## config.mk

```make
export PLATFORM = asap7
export DESIGN_NAME = uart_meas_frame_tx
export DESIGN_NICKNAME = d
export VERILOG_FILES = /design/src/rtl/uart_meas_frame_tx.sv
export SDC_FILE = /design/constraint.sdc
export NUM_CORES = 1
export LEC_CHECK = 0
export BUFFER_PORTS_ARGS = -buffer_cell BUFx2_ASAP7_75t_R
export CORE_MARGIN = 1
export CORE_UTILIZATION = 55
export CORNER = TC
export DETAILED_ROUTE_END_ITERATION = 16
export PLACE_DENSITY = 0.8
export SETUP_SLACK_MARGIN = 5.0
export SLEW_MARGIN = 20
export SYNTH_ARGS = -nofsm -noshare
export SYNTH_HDL_FRONTEND = slang
export SYNTH_SLANG_ARGS = --single-unit
```

## constraint.sdc

```tcl
# times in ps, capacitances in fF
create_clock -name clk -period 1390 [get_ports clk]
set_input_delay 69.5 -clock clk [delete_from_list [all_inputs] [get_ports clk]]
set_output_delay 69.5 -clock clk [all_outputs]
set_load 5 [all_outputs]
```

## src/rtl/uart_meas_frame_tx.sv

```systemverilog
// UART framer for measurement channels: header tag, value bytes MSB-first, trailer tag,
// round-robin over unmasked channels with a programmable idle gap between frames.
module uart_meas_frame_tx #(
    parameter int                  CLK_DIV    = 5208,
    parameter int                  NUM_CH     = 3,
    parameter int                  DATA_W     = 32,
    parameter int                  GAP_CYC    = 2_400_000,
    parameter bit                  PARITY_EN  = 1'b0,
    parameter bit                  PARITY_ODD = 1'b0,
    parameter logic [NUM_CH*8-1:0] HDR_TAGS   = {8'h64, 8'h63, 8'h74},
    parameter logic [NUM_CH*8-1:0] TRL_TAGS   = {8'h75, 8'h79, 8'h78},
    localparam int                 CH_W       = (NUM_CH > 1) ? $clog2(NUM_CH) : 1
) (
    input  logic                     clk,
    input  logic                     rst,
    input  logic [NUM_CH*DATA_W-1:0] ch_data,
    input  logic [NUM_CH-1:0]        ch_mask,
    input  logic                     auto_en,
    input  logic                     start,
    output logic                     uart_tx,
    output logic                     busy,
    output logic                     frame_done,
    output logic [CH_W-1:0]          cur_ch
);
    localparam int NB       = DATA_W / 8 + 2;
    localparam int NV       = DATA_W / 8;
    localparam int BI_W     = $clog2(NB);
    localparam int TMR_W    = (CLK_DIV > 1) ? $clog2(CLK_DIV) : 1;
    localparam int GAP_W    = (GAP_CYC > 0) ? $clog2(GAP_CYC + 1) : 1;
    localparam int GAP_LAST = (GAP_CYC > 0) ? GAP_CYC - 1 : 0;
    localparam logic [TMR_W-1:0] TMR_MAX = TMR_W'(CLK_DIV - 1);
    localparam logic [GAP_W-1:0] GAP_MAX = GAP_W'(GAP_LAST);

    typedef enum logic [2:0] {
        S_IDLE, S_SEEK, S_LOAD, S_START, S_DATA, S_PAR, S_STOP, S_GAP
    } state_t;

    state_t              state_reg, state_next;
    logic [TMR_W-1:0]    tmr_reg, tmr_next;
    logic [GAP_W-1:0]    gap_reg, gap_next;
    logic [2:0]          bit_reg, bit_next;
    logic [BI_W-1:0]     byte_reg, byte_next;
    logic [DATA_W-1:0]   snap_reg, snap_next;
    logic [CH_W-1:0]     sel_reg, sel_next;
    logic [CH_W-1:0]     cur_ch_reg, cur_ch_next;
    logic                tx_reg, tx_next;
    logic                done_reg, done_next;

    logic [DATA_W-1:0]   ch_val   [NUM_CH];
    logic [7:0]          hdr_tag  [NUM_CH];
    logic [7:0]          trl_tag  [NUM_CH];
    logic [7:0]          val_byte [NV];
    logic [7:0]          cur_byte;
    logic                par_bit;
    logic                found;
    logic [CH_W-1:0]     seek_ch;

    genvar gi;
    generate
        for (gi = 0; gi < NUM_CH; gi++) begin : g_ch
            assign ch_val[gi]  = ch_data[gi*DATA_W +: DATA_W];
            assign hdr_tag[gi] = HDR_TAGS[gi*8 +: 8];
            assign trl_tag[gi] = TRL_TAGS[gi*8 +: 8];
        end
        for (gi = 0; gi < NV; gi++) begin : g_val
            assign val_byte[gi] = snap_reg[DATA_W-1-8*gi -: 8];
        end
    endgenerate

    // Byte on the wire: header, snapshot bytes MSB-first, trailer.
    always_comb begin
        cur_byte = 8'h00;
        for (int i = 0; i < NUM_CH; i++) begin
            if (cur_ch_reg == CH_W'(i)) begin
                if (byte_reg == '0)
                    cur_byte = hdr_tag[i];
                else if (byte_reg == BI_W'(NB - 1))
                    cur_byte = trl_tag[i];
            end
        end
        for (int i = 0; i < NV; i++) begin
            if (byte_reg == BI_W'(i + 1))
                cur_byte = val_byte[i];
        end
        par_bit = (^cur_byte) ^ PARITY_ODD;
    end

    // Wrap-around search from cur_ch; descending offsets so the nearest enabled channel wins.
    always_comb begin
        found   = 1'b0;
        seek_ch = cur_ch_reg;
        for (int j = 0; j < NUM_CH; j++) begin
            if (cur_ch_reg == CH_W'(j)) begin
                for (int i = NUM_CH - 1; i >= 0; i--) begin
                    if (ch_mask[(j + i) % NUM_CH]) begin
                        found   = 1'b1;
                        seek_ch = CH_W'((j + i) % NUM_CH);
                    end
                end
            end
        end
    end

    always_comb begin
        state_next  = state_reg;
        tmr_next    = tmr_reg;
        gap_next    = gap_reg;
        bit_next    = bit_reg;
        byte_next   = byte_reg;
        snap_next   = snap_reg;
        sel_next    = sel_reg;
        cur_ch_next = cur_ch_reg;
        done_next   = 1'b0;
        tx_next     = 1'b1;
        case (state_reg)
            S_IDLE: begin
                if (auto_en || start)
                    state_next = S_SEEK;
            end
            S_SEEK: begin
                if (found) begin
                    sel_next   = seek_ch;
                    state_next = S_LOAD;
                end else begin
                    state_next = S_IDLE;
                end
            end
            S_LOAD: begin
                for (int i = 0; i < NUM_CH; i++) begin
                    if (sel_reg == CH_W'(i))
                        snap_next = ch_val[i];
                end
                cur_ch_next = sel_reg;
                byte_next   = '0;
                bit_next    = 3'd0;
                tmr_next    = '0;
                state_next  = S_START;
            end
            S_START, S_DATA, S_PAR, S_STOP: begin
                if (tmr_reg == TMR_MAX) begin
                    tmr_next = '0;
                    case (state_reg)
                        S_START: begin
                            bit_next   = 3'd0;
                            state_next = S_DATA;
                        end
                        S_DATA: begin
                            if (bit_reg == 3'd7)
                                state_next = PARITY_EN ? S_PAR : S_STOP;
                            else
                                bit_next = bit_reg + 3'd1;
                        end
                        S_PAR: state_next = S_STOP;
                        default: begin
                            if (byte_reg == BI_W'(NB - 1)) begin
                                done_next   = 1'b1;
                                cur_ch_next = (cur_ch_reg == CH_W'(NUM_CH - 1)) ? '0
                                                                                : cur_ch_reg + CH_W'(1);
                                gap_next    = '0;
                                state_next  = (GAP_CYC == 0) ? S_IDLE : S_GAP;
                            end else begin
                                byte_next  = byte_reg + BI_W'(1);
                                state_next = S_START;
                            end
                        end
                    endcase
                end else begin
                    tmr_next = tmr_reg + TMR_W'(1);
                end
            end
            S_GAP: begin
                if (gap_reg == GAP_MAX) begin
                    gap_next   = '0;
                    state_next = S_IDLE;
                end else begin
                    gap_next = gap_reg + GAP_W'(1);
                end
            end
            default: state_next = S_IDLE;
        endcase
        // Line level is registered from the upcoming state so each bit starts on a clean edge.
        case (state_next)
            S_START: tx_next = 1'b0;
            S_DATA:  tx_next = cur_byte[bit_next];
            S_PAR:   tx_next = par_bit;
            default: tx_next = 1'b1;
        endcase
    end

    always_ff @(posedge clk) begin
        if (rst) begin
            state_reg  <= S_IDLE;
            tmr_reg    <= '0;
            gap_reg    <= '0;
            bit_reg    <= 3'd0;
            byte_reg   <= '0;
            snap_reg   <= '0;
            sel_reg    <= '0;
            cur_ch_reg <= '0;
            tx_reg     <= 1'b1;
            done_reg   <= 1'b0;
        end else begin
            state_reg  <= state_next;
            tmr_reg    <= tmr_next;
            gap_reg    <= gap_next;
            bit_reg    <= bit_next;
            byte_reg   <= byte_next;
            snap_reg   <= snap_next;
            sel_reg    <= sel_next;
            cur_ch_reg <= cur_ch_next;
            tx_reg     <= tx_next;
            done_reg   <= done_next;
        end
    end

    assign uart_tx    = tx_reg;
    assign frame_done = done_reg;
    assign cur_ch     = cur_ch_reg;
    assign busy       = (state_reg != S_IDLE) && (state_reg != S_SEEK);
endmodule

```

Word-level counts from Yosys, hierarchy flattened
Index checks and enable logic that the tools add are counted.
- register bits after elaboration: 82
- latch bits: 0
- RAM bits: 0
- bits in read-only memories: 0
- input bits: 103
- output and inout bits: 5
- word-level logic and storage cells: 136
- memories: 0
- add/subtract/negate cells: 5
- $mul: 0
- divide/modulo/power cells: 0
- $lt $le $gt $ge: 1
- equal/unequal tests: 27
- shift operators: 0
- muxes and demuxes: 72
- bitwise operators: 2
- reductions and logical operators: 19
- operators by type and width (kind ; count):
    32-bit two-way mux ; 3
    22-bit two-way mux ; 4
    8-bit two-way mux ; 11
    22-bit case mux with 2 select lines ; 1
    2-bit two-way mux ; 17
    3-bit two-way mux ; 10
    3-bit == test, second input constant ; 9
    13-bit case mux with 2 select lines ; 1
    22-bit by 1-bit adder with 22-bit output, second input constant ; 1
    22-bit == test, second input constant ; 1
    3-bit case mux with 2 select lines ; 3
    3-bit by 2-bit == test with 1-bit output, second input constant ; 5
    3-bit case mux with 5 select lines ; 1
    1-bit two-way mux ; 14
    7-bit two-way mux ; 2
    13-bit by 1-bit adder with 13-bit output, second input constant ; 1
    13-bit == test, second input constant ; 1
    13-bit two-way mux ; 1
    4-bit AND reduction ; 3
    3-bit case mux with 3 select lines ; 1
    2-bit inequality test, second input constant ; 4
    8-bit parity ; 1
    3-bit by 1-bit adder with 3-bit output, second input constant ; 2
    3-bit by 1-bit == test with 1-bit output, second input constant ; 2
    other kinds (19) ; 27

Longest topological paths before layout
Gate-level depths: netlist of the first run.
- depth after elaboration: 17
- mapped depth: 10
- depth with buffers taken out: 9

Least setup slack after synthesis of the first run
OpenSTA, ideal clock, no wires.
- path type: flip-flop to flip-flop
- start point: register tmr_reg[1]
- end point: register gap_reg[20]
- data arrival time: 437.8 ps
- data required time: 1372.7 ps
- slack: 934.9 ps
- cell stages (with the launch flop): 11
- buffers on the path: 1
- clock period less this slack: 455.1 ps
- cells stage by stage: DFFHQNx1 BUFx6f OR2x2 OR5x1 OR3x1 AO21x1 OR5x1 OR5x1 OR3x1 XOR2x2 AND2x2
- longest elaborated chain between the ends: 3
- RTL lines (item ; RTL line ; text):
    start, declared ; 39 ; logic [TMR_W-1:0] tmr_reg, tmr_next;
    start signal, assigned ; 204 ; tmr_reg <= tmr_next;
    13-bit == test ; 140 ; if (tmr_reg == TMR_MAX) begin
    2-bit inequality test (no line) ; - ;
    4-bit AND reduction (no line) ; - ;
    end signal, assigned ; 205 ; gap_reg <= gap_next;
    end, declared ; 40 ; logic [GAP_W-1:0] gap_reg, gap_next;
No other way between the ends.
A chain may end at the register's enable or synchronous reset.

Worst setup path in the final report of the first run
- start point: register byte_reg[0]
- end point: register gap_reg[20]
- longest elaborated chain between the ends: 3
- RTL lines (item ; RTL line ; text):
    start, declared ; 42 ; logic [BI_W-1:0] byte_reg, byte_next;
    start signal, assigned ; 207 ; byte_reg <= byte_next;
    3-bit == test ; 155 ; if (byte_reg == BI_W'(NB - 1)) begin
    2-bit inequality test (no line) ; - ;
    4-bit AND reduction (no line) ; - ;
No other way between the ends.

==> flow_summary.toml, run 1 <==
[critical_path]
r2r-end = "gap_reg[20]"
crit_path_max_fanout = 22
crit_end = "gap_reg[20]"
startpoint = "byte_reg[0]"
end_kind = "flip-flop"
r2r_cells = 9
cp-start-kind = "flip-flop"
arrival_ps = 557
reg2reg_slack_ps = 886
reg2reg_from = "byte_reg[0]"
worstPathRequired_ps = 1443
crit_type = "flip-flop to flip-flop"

[layout]
final_area_sq_um = 87.5
diodes = 0
fin_nets = 834
area_growth_pct = 11.8
final_util = 0.634
drive_gt1_frac = 0.404
largest_reg_flops = 32

[route]
detail-route-antenna-nets = 0
via_per_inst = 7.46
routed_wl_mm = 1.57
wire_per_inst_microns = 1.91
drt-initial-drc-count = 163
drc = 0
vias = 6125
first_pass_iters = 4

[outcome]
status = "completed"

[die]
die_width_microns = 13.9
core-area_sq_um = 138
rows = 43
initial_core_util = 0.567
die-area_sq_um = 194
io_pins = 108
fp.dieH_microns = 13.9

[timing]
skew_ps = 4.81
rsz0062_at_grt = "no"
tns_ps = 0
worst_slew_pin_slew_ps = 232
period_share = 0.363
final_max_slew_viol_count = 0
hold_violations = 0
fmax_ghz = 1.98
fin_crit_ps = 504
relSlewSlack = 0.276
setup_viol_count_final = 0

[global_routing]
track_usage = 0.0999
grt_pass1_vias = 5807
grt_pass1_wl_mm = 2.61
overflow = 0
grt_max_degree = 67

[cts]
root_buffer = "BUFx4"
cts_tree = "done"
clk_path_buf_depth = 2
cts-resized-gates = 0
worstSkewPairLatency_ps = 64
cts.htree.levels = 3
cts.sinks = 82
clk_pin_slew_worst_paths_ps = 25
numCtsBuffers = 9
cts_hold_buf = 0
post-cts-setup-buffers = 0

[placed_design]
gp_congestion = 0.599
place_area_sq_um = 85.5
port_buffers = 107
dp_hpwl_mm = 1.20

[power]
p_per_area_mw_per_mm2 = 1980
clkPwrFrac = 0.289
comb_power_share = 0.256
leakage_nw = 80.3
p_sw_mw = 0.0474
switching_share = 0.274
vdd_ir_drop_max_uv = 1060
seq_power_share = 0.455
p_int_mw = 0.126

[synthesis]
async_flop_share = 0
synth_area_leaders = "DFFHQNx1, NAND2x1, AO21x1, AND3x1, OR3x1"
synth_top_area_share = 0.306
synth_area_leader_cell = "DFFHQNx1"
ys_types = 34
synthCells = 655
synth_area_per_cell_sq_um = 0.119
synth_flop_cell = "DFFHQNx1"
synth_seq_area_share = 0.306
synth.most_common_cell = "DFFHQNx1"
yosys-top-cells-count = "DFFHQNx1, NAND2x1, AO21x1, AND3x1, OR3x1"
syn_nets = 758
netlist_area_sq_um = 78.2
yosysWarnings = 1
ys_seq_elements = 82

[run]
cap_violations = 0

[worst_hold_path]
hold_path_class = "input port to flip-flop"
==> cell families (layout without fill, tap and decap cells) <==
logic type	count (synthesis)	count (layout)	synth area share
and+or+nand+nor	285	285	0.330
buffers and inverters	79	159	0.0619
DFF	82	82	0.306
AOI/OAI and AO/OA	183	183	0.250
adders and majority gates	1	1	0.00168
xor gates and xnor gates	25	25	0.0513
==> area by class of cell <==
cell class	count	area, sq um
inverters	34	1.50
multi-input cells	494	49.5
clock buffers	13	1.84
repair buffers	110	8.06
flip-flops and latches	82	23.9
fillers	749	50.4
well taps	86	2.51
clock inverters	2	0.175
==> worst min path at each step <==
stage	cells past startpoint	slack (ps)	end	start
floorplan	1	56	gap_reg[8]	gap_reg[8]
global placement	1	59	gap_reg[8]	gap_reg[8]
detailed placement	1	60	gap_reg[8]	gap_reg[8]
CTS	2	40	sel_reg[1]	rst
global route	2	40	sel_reg[1]	rst
finish	2	42	sel_reg[1]	rst
==> worst max-delay path: stages (launching register included) <==
cell,delay (ps)
DFFHQNx1,110
NOR2x1,44
NAND2x1,20
OR3x1,41
AO21x1,38
OR5x1,66
OR5x1,65
OR3x1,45
XOR2x2,39
AND2x2,19
==> stage by stage <==
step                std cells  hold WS [ps]  power [mW]  setup slack, ps
CTS                       821          40.1       0.174              893
finish                    821          42.2       0.173              886
detailed placement        806          59.9       0.126              891
global placement          806          59.4       0.126              899
floorplan                 655          55.9       0.119              935
global route              821          39.8       0.178              872
==> power by group through the flow <==
stage	sequential, mW	clock [mW]	combinational (mW)
after detailed placement	0.0819	0	0.0443
after CTS	0.0789	0.0504	0.0444
after floorplan	0.0802	0	0.0386
after global placement	0.0819	0	0.0438
after global routing	0.0792	0.0526	0.0467
final	0.0789	0.0501	0.0444
==> routing by layer <==
metal | up-vias | GRT usage | wire length [microns]
M1 | 2500 | - | -
M6 | 0 | 0 | 0
M2 | 3175 | 0.221 | 579
M4 | 63 | 0.0416 | 182
M3 | 387 | 0.190 | 742
M7 | - | 0 | 0
M5 | 0 | 0.0379 | 66
==> layout by cell type (no fill, tap or decap), drive strengths merged <==
master and instances:
OA222 2, AND3 61, AND5 3, OA22 2, NOR2 12, MAJ 1
OA33 3, OA211 42, INV 36, DFFHQN 82, NAND2 66, XOR2 10
AOI21 8, OA21 42, OR3 60, AO32 3, XNOR2 15, AO22 1
AOI22 1, OR2 17, AOI211 2, OR5 10, AND2 35, AO221 3
AND4 5, OAI21 11, NAND3 1, OR4 13, AO21 62, NOR3 2
BUF 123, AOI221 1
Power figures use the tool's default switching activity.
==> run 2: changes to the inputs <==
--- a/config.mk
+++ b/config.mk
@@ -5,12 +5,13 @@
 export SDC_FILE = /design/constraint.sdc
 export NUM_CORES = 1
 export LEC_CHECK = 0
+export ABC_AREA = 1
 export BUFFER_PORTS_ARGS = -buffer_cell BUFx2_ASAP7_75t_R
 export CORE_MARGIN = 1
 export CORE_UTILIZATION = 55
 export CORNER = TC
 export DETAILED_ROUTE_END_ITERATION = 16
-export PLACE_DENSITY = 0.8
+export PLACE_DENSITY = 0.79
 export SETUP_SLACK_MARGIN = 5.0
 export SLEW_MARGIN = 20
 export SYNTH_ARGS = -nofsm -noshare
==> constraint.sdc (replaced) <==
# times in ps, capacitances in fF
create_clock -name clk -period 525 [get_ports clk]
set_input_delay 26.25 -clock clk [delete_from_list [all_inputs] [get_ports clk]]
set_output_delay 26.25 -clock clk [all_outputs]
set_load 5 [all_outputs]
==> run 2 against run 1 <==
Effect of this change:
- worst setup slack lost 760 ps
- utilization grew 0.64 points
- global-route usage shrank 0.14 points
- flip-flop and latch count is the same
- area after synthesis grew 19%
- total power grew to 2.6 times the previous value
- non-clock buffer count grew 38
- sequential power grew to 2.6 times the previous value
- final cell count grew 24%
==> flow_summary.toml, run 2 <==
[critical_path]
crit_end = "uart_tx"
end_kind = "flip-flop"
crit_type = "flip-flop to flip-flop"
startpoint = "byte_reg[0]"
reg2reg_from = "byte_reg[0]"
worstPathRequired_ps = 578
crit_path_max_fanout = 10
r2r-end = "uart_tx"
worst-path-buf-inv = 2
worst_path_max_delay_cell = "DFFHQNx1"
cp.depth = 11
reg2reg_slack_ps = 129
r2r_cells = 11
path_cells = "INVx1, NAND3x1, NOR2x1, NOR3x1, NAND2x1, XOR2x2, XOR2x1, INVx1, NAND2x1, AOI21x1, NAND2x2"
cp-start-kind = "flip-flop"
slowest_delay_ps = 99
critical-path-top-delay-family = "simple AND/OR/NAND/NOR gates"
arrival_ps = 449

[synthesis]
async_flop_share = 0
netlist_area_sq_um = 92.9
synthCells = 797
synth_flop_cell = "DFFHQNx1"
syn_nets = 900
ys_seq_elements = 82
synth.most_common_cell = "INVx1"
yosys-top-cells-count = "INVx1, NAND2x1, NOR2x1, DFFHQNx1, AO21x1"
yosysWarnings = 1
synth_seq_area_share = 0.257
synth_area_per_cell_sq_um = 0.117
synth_top_area_share = 0.257
synth_area_leader_cell = "DFFHQNx1"
synth_area_leaders = "DFFHQNx1, NAND2x1, NOR2x1, AOI221x1, OA21x2"
ys_types = 39

[timing]
holdWs_ps = 3.48
worst_slew_pin_slew_ps = 231
period_share = 0.754
setup_viol_count_final = 0
fmax_ghz = 2.53
setup_slack_ps = 129
relSlewSlack = 0.280
fin_crit_ps = 396
final_max_slew_viol_count = 0
tns_ps = 0
hold_violations = 0
skew_ps = 4.25
rsz0062_at_grt = "no"

[layout]
nFillCells = 911
drive_gt1_frac = 0.307
area_growth_pct = 13.4
most-common-layout-cells = "BUFx2, INVx1, NAND2x1"
seq_area_sq_um = 23.9
diodes = 0
multiInputGateArea_sq_um = 60.1
instances_no_fill = 1017
fin_nets = 1021
layout_commonest_cell = "BUFx2"
largest_reg_flops = 32

[power]
switching_share = 0.308
p_per_area_mw_per_mm2 = 4350
p_int_mw = 0.317
p_sw_mw = 0.141
clkPwrFrac = 0.299
leakage_nw = 88.6
power_mw = 0.458
comb_power_share = 0.252
vdd_ir_drop_max_uv = 1690
seq_power_share = 0.449

[global_routing]
track_usage = 0.0985
grt_max_degree = 65
grt_pass1_wl_mm = 2.95
grt_pass1_vias = 6461
overflow = 0

[cts]
cts_hold_buf = 31
cts.sinks = 82
root_buffer = "BUFx4"
numCtsBuffers = 9
clk_pin_slew_worst_paths_ps = 27
worstSkewPairLatency_ps = 66
post-cts-setup-buffers = 0
cts.htree.levels = 3
cts_tree = "done"
clk_path_buf_depth = 2
cts-resized-gates = 0

[die]
core-area_sq_um = 164
die-area_sq_um = 225
initial_core_util = 0.565
rows = 47
io_pins = 108
die_width_microns = 15.0
fp.dieH_microns = 15.0

[route]
via_per_inst = 6.75
routed.top_layer = "M5"
detail-route-antenna-nets = 0
wire_per_inst_microns = 1.74
route.m3.wl_microns = 850
vias = 6866
routed_wl_mm = 1.77
drc = 0
dr_wl_m4_microns = 156
wl_m2_microns = 709
drt-initial-drc-count = 160
first_pass_iters = 4

[placed_design]
port_buffers = 107
dp_slack_ps = 130
dp_hpwl_mm = 1.37
gp_congestion = 0.565
place_inst = 966

[worst_hold_path]
min_path_cells = 4
hold_path_class = "input port to flip-flop"

[run]
cap_violations = 0

[outcome]
status = "completed"
==> run 2: cell types whose count changed after synthesis, sizes merged, moves of 17 or more <==
cell / delta
INV: +90
NAND3: +21
AOI21: +18
NOR3: +17
OA211: -32
NAND2: +43
AND2: -22
OR3: -53
AOI221: +32
NOR2: +94
==> run 2: how the worst min path moves through the flow <==
stage	endpoint	slack [ps]	startpoint
after detailed placement	gap_reg[5]	54	gap_reg[5]
after global placement	gap_reg[5]	53	gap_reg[5]
final	snap_reg[18]	3	ch_data[18]
after global routing	snap_reg[20]	0.2	ch_data[20]
after floorplan	gap_reg[5]	52	gap_reg[5]
after CTS	snap_reg[2]	0.3	ch_data[2]
==> run 2: metrics by stage <==
| step | utilization | area, sq um |
|---|---|---|
| global placement | 0.613 | 101 |
| detailed placement | 0.613 | 101 |
| finish | 0.641 | 105 |
| floorplan | - | 92.9 |
| CTS | 0.639 | 105 |
| global route | 0.641 | 105 |
==> run 2: power by group through the flow <==
stage	Sequential, mW	Combinational (mW)	Clock, mW
floorplan	0.211	0.0934	0
global placement	0.214	0.110	0
detailed placement	0.214	0.111	0
CTS	0.206	0.115	0.139
global route	0.206	0.121	0.144
finish	0.206	0.115	0.137
==> run 2: tightest hold or removal path, cell delays in order <==
cell	delay [ps]
BUFx2	15
AO21x1	20
NAND2x1	10
AOI221x1	13
==> run 2: layout make-up <==
type / count / share of cell area
Multi-Input combinational cell: 553 / 0.571
Sequential cell: 82 / 0.227
Timing Repair Buffer: 148 / 0.103
Inverter: 124 / 0.0534
Tap cell: 94 / 0.0260
Clock buffer: 13 / 0.0166
Clock inverter: 3 / 0.00304
==> run 2: logic make-up (layout without fill, tap and decap cells) <==
logic type,Yosys count,in the layout,share of synthesized area
AOI/OAI and AO/OA,205,205,0.265
and+or+nand+nor,341,341,0.370
buffers and inverters,162,288,0.0957
DFF,82,82,0.257
xor gates and xnor gates,7,7,0.0122
==> run 2: routing by layer <==
layer,vias to the layer above,track usage
M3,343,0.192
M4,57,0.0297
M6,0,0
M5,0,0.0329
M2,3589,0.225
M7,-,0
M1,2877,-
==> run 3: changes to the inputs <==
--- a/config.mk
+++ b/config.mk
@@ -8,7 +8,7 @@
 export ABC_AREA = 1
 export BUFFER_PORTS_ARGS = -buffer_cell BUFx2_ASAP7_75t_R
 export CORE_MARGIN = 1
-export CORE_UTILIZATION = 55
+export CORE_UTILIZATION = 53
 export CORNER = TC
 export DETAILED_ROUTE_END_ITERATION = 16
 export PLACE_DENSITY = 0.79
==> constraint.sdc (replaced) <==
# times in ps, capacitances in fF
create_clock -name clk -period 335 [get_ports clk]
set_input_delay 16.75 -clock clk [delete_from_list [all_inputs] [get_ports clk]]
set_output_delay 16.75 -clock clk [all_outputs]
set_load 5 [all_outputs]
==> run 3 against run 2 <==
Effect of this change:
- combinational power grew 74%
- wire length rose by 8.5%
- non-clock buffer count increased by 95
- critical endpoint unchanged
- flip-flop and latch count is the same
- highest routed layer unchanged
==> flow_summary.toml, run 3 (same netlist as run 2, synthesis figures left out) <==
[cts]
numCtsBuffers = 9
clk_pin_slew_worst_paths_ps = 28
root_buffer = "BUFx4"
cts.sinks = 82
worstSkewPairLatency_ps = 66
cts_tree = "done"
cts.htree.levels = 3
clk_path_buf_depth = 2

[critical_path]
cp-start-kind = "flip-flop"
reg2reg_from = "state_reg[1]"
worstPathRequired_ps = 397
end_kind = "flip-flop"
crit_path_max_fanout = 6
crit_type = "flip-flop to flip-flop"
arrival_ps = 392
startpoint = "state_reg[1]"

[outcome]
status = "completed"

[die]
die_width_microns = 15.2
rows = 48
fp.dieH_microns = 15.2
die-area_sq_um = 232
initial_core_util = 0.544
io_pins = 108
core-area_sq_um = 171

[timing]
relSlewSlack = 0.522
final_max_slew_viol_count = 0
period_share = 0.984
fmax_ghz = 3.03
skew_ps = 4.68
rsz0062_at_grt = "yes"
hold_violations = 0
fin_crit_ps = 330
setup_viol_count_final = 0
holdWs_ps = 7.71
worst_slew_pin_slew_ps = 153

[placed_design]
place_inst = 1011
dp_hpwl_mm = 1.48
gp_congestion = 0.582
place_area_sq_um = 105
port_buffers = 107

[layout]
fin_nets = 1116
area_growth_pct = 23.0
layout_commonest_cell = "BUFx2"
final_area_sq_um = 114
nFillCells = 893
largest_reg_flops = 32
drive_gt1_frac = 0.378
instances_no_fill = 1114
seq_area_sq_um = 23.9
diodes = 0
most-common-layout-cells = "BUFx2, INVx1, NOR2x1"
multiInputGateArea_sq_um = 60.6

[route]
vias = 7326
routed_wl_mm = 1.93
first_pass_iters = 4
drc = 0
detail-route-antenna-nets = 0
route.m3.wl_microns = 969
drt-initial-drc-count = 137
dr_wl_m4_microns = 166
wire_per_inst_microns = 1.73
wl_m2_microns = 730
via_per_inst = 6.58

[worst_hold_path]
hold_path_class = "input port to flip-flop"
hold_path_startpoint = "ch_data[81]"

[power]
vdd_ir_drop_max_uv = 2550
p_per_area_mw_per_mm2 = 6610
leakage_nw = 107

[global_routing]
overflow = 0
grt_pass1_vias = 6895
track_usage = 0.103
grt_max_degree = 65
grt_pass1_wl_mm = 3.11

[run]
cap_violations = 0
run 3: cell types whose count changed in the layout (fill, tap and decap cells not counted), sizes merged:
cell / before / now
BUF: 161 / 256
run 3: worst paths after layout:
path,cells after the start,end,slack (ps)
worst max-delay path,12,uart_tx,5
worst max register to register,12,uart_tx,5
worst min-delay path,5,snap_reg[17],8
worst min register to register,1,gap_reg[5],54
run 3: layout make-up:
type	count	area share
multi-input combinational	553	0.530
sequential	82	0.209
timing repair buffer	243	0.167
inverter	124	0.0495
tap	96	0.0245
clock buffer	13	0.0177
clock inverter	3	0.00242
run 3: stage by stage:
| step | worst slack, ps | total power [mW] | util | TNS (ps) |
|---|---|---|---|---|
| 4_1_cts | 5.66 | 0.754 | 0.656 | 0 |
| 3_5_place_dp | 2.37 | 0.515 | 0.614 | 0 |
| 3_3_place_gp | 7.63 | 0.514 | 0.614 | 0 |
| 2_1_floorplan | -11.7 | 0.477 | - | -28.4 |
| 6_report | 5.29 | 0.756 | 0.670 | 0 |
| 5_1_grt | -8.20 | 0.777 | 0.670 | -9.36 |
run 3: repair_timing:
| item | 4_1_cts | 5_1_grt |
|---|---|---|
| gates cloned | 0 | 0 |
| hold buffers | 65 | 0 |
| setup endpoints to repair | 1 | 11 |
| pin swaps | 0 | 19 |
| hold endpoints to repair | 33 | 0 |
| gates resized for setup | 2 | 5 |
| setup buffers | 0 | 22 |
run 3: worst max-delay path: stages, from the launching register on:
cell and delay, ps:
DFFHQNx1 74, NOR2x1 34, INVx3 19, NAND2x2 19
NAND2x2 27, OAI21x1 27, AOI21x1 28, BUFx6f 25
NOR3x1 12, OAI21x1 18, AOI21x1 13, OAI21x1 19
NAND2x2 9
run 3: per-layer routing:
| metal | vias up | part of all wire | global-route usage |
|---|---|---|---|
| M3 | 348 | 0.50 | 0.214 |
| M5 | 0 | 0.031 | 0.0324 |
| M4 | 63 | 0.086 | 0.0275 |
| M1 | 3065 | - | - |
| M7 | - | 0 | 0 |
| M6 | 0 | 0 | 0 |
| M2 | 3850 | 0.38 | 0.227 |
run 3: report_power, final:
part | total (mW) | internal [mW] | switching (mW)
Sequential | 0.323 | 0.309 | 0.0139
Combinational | 0.200 | 0.0966 | 0.103
Clock | 0.233 | 0.123 | 0.110
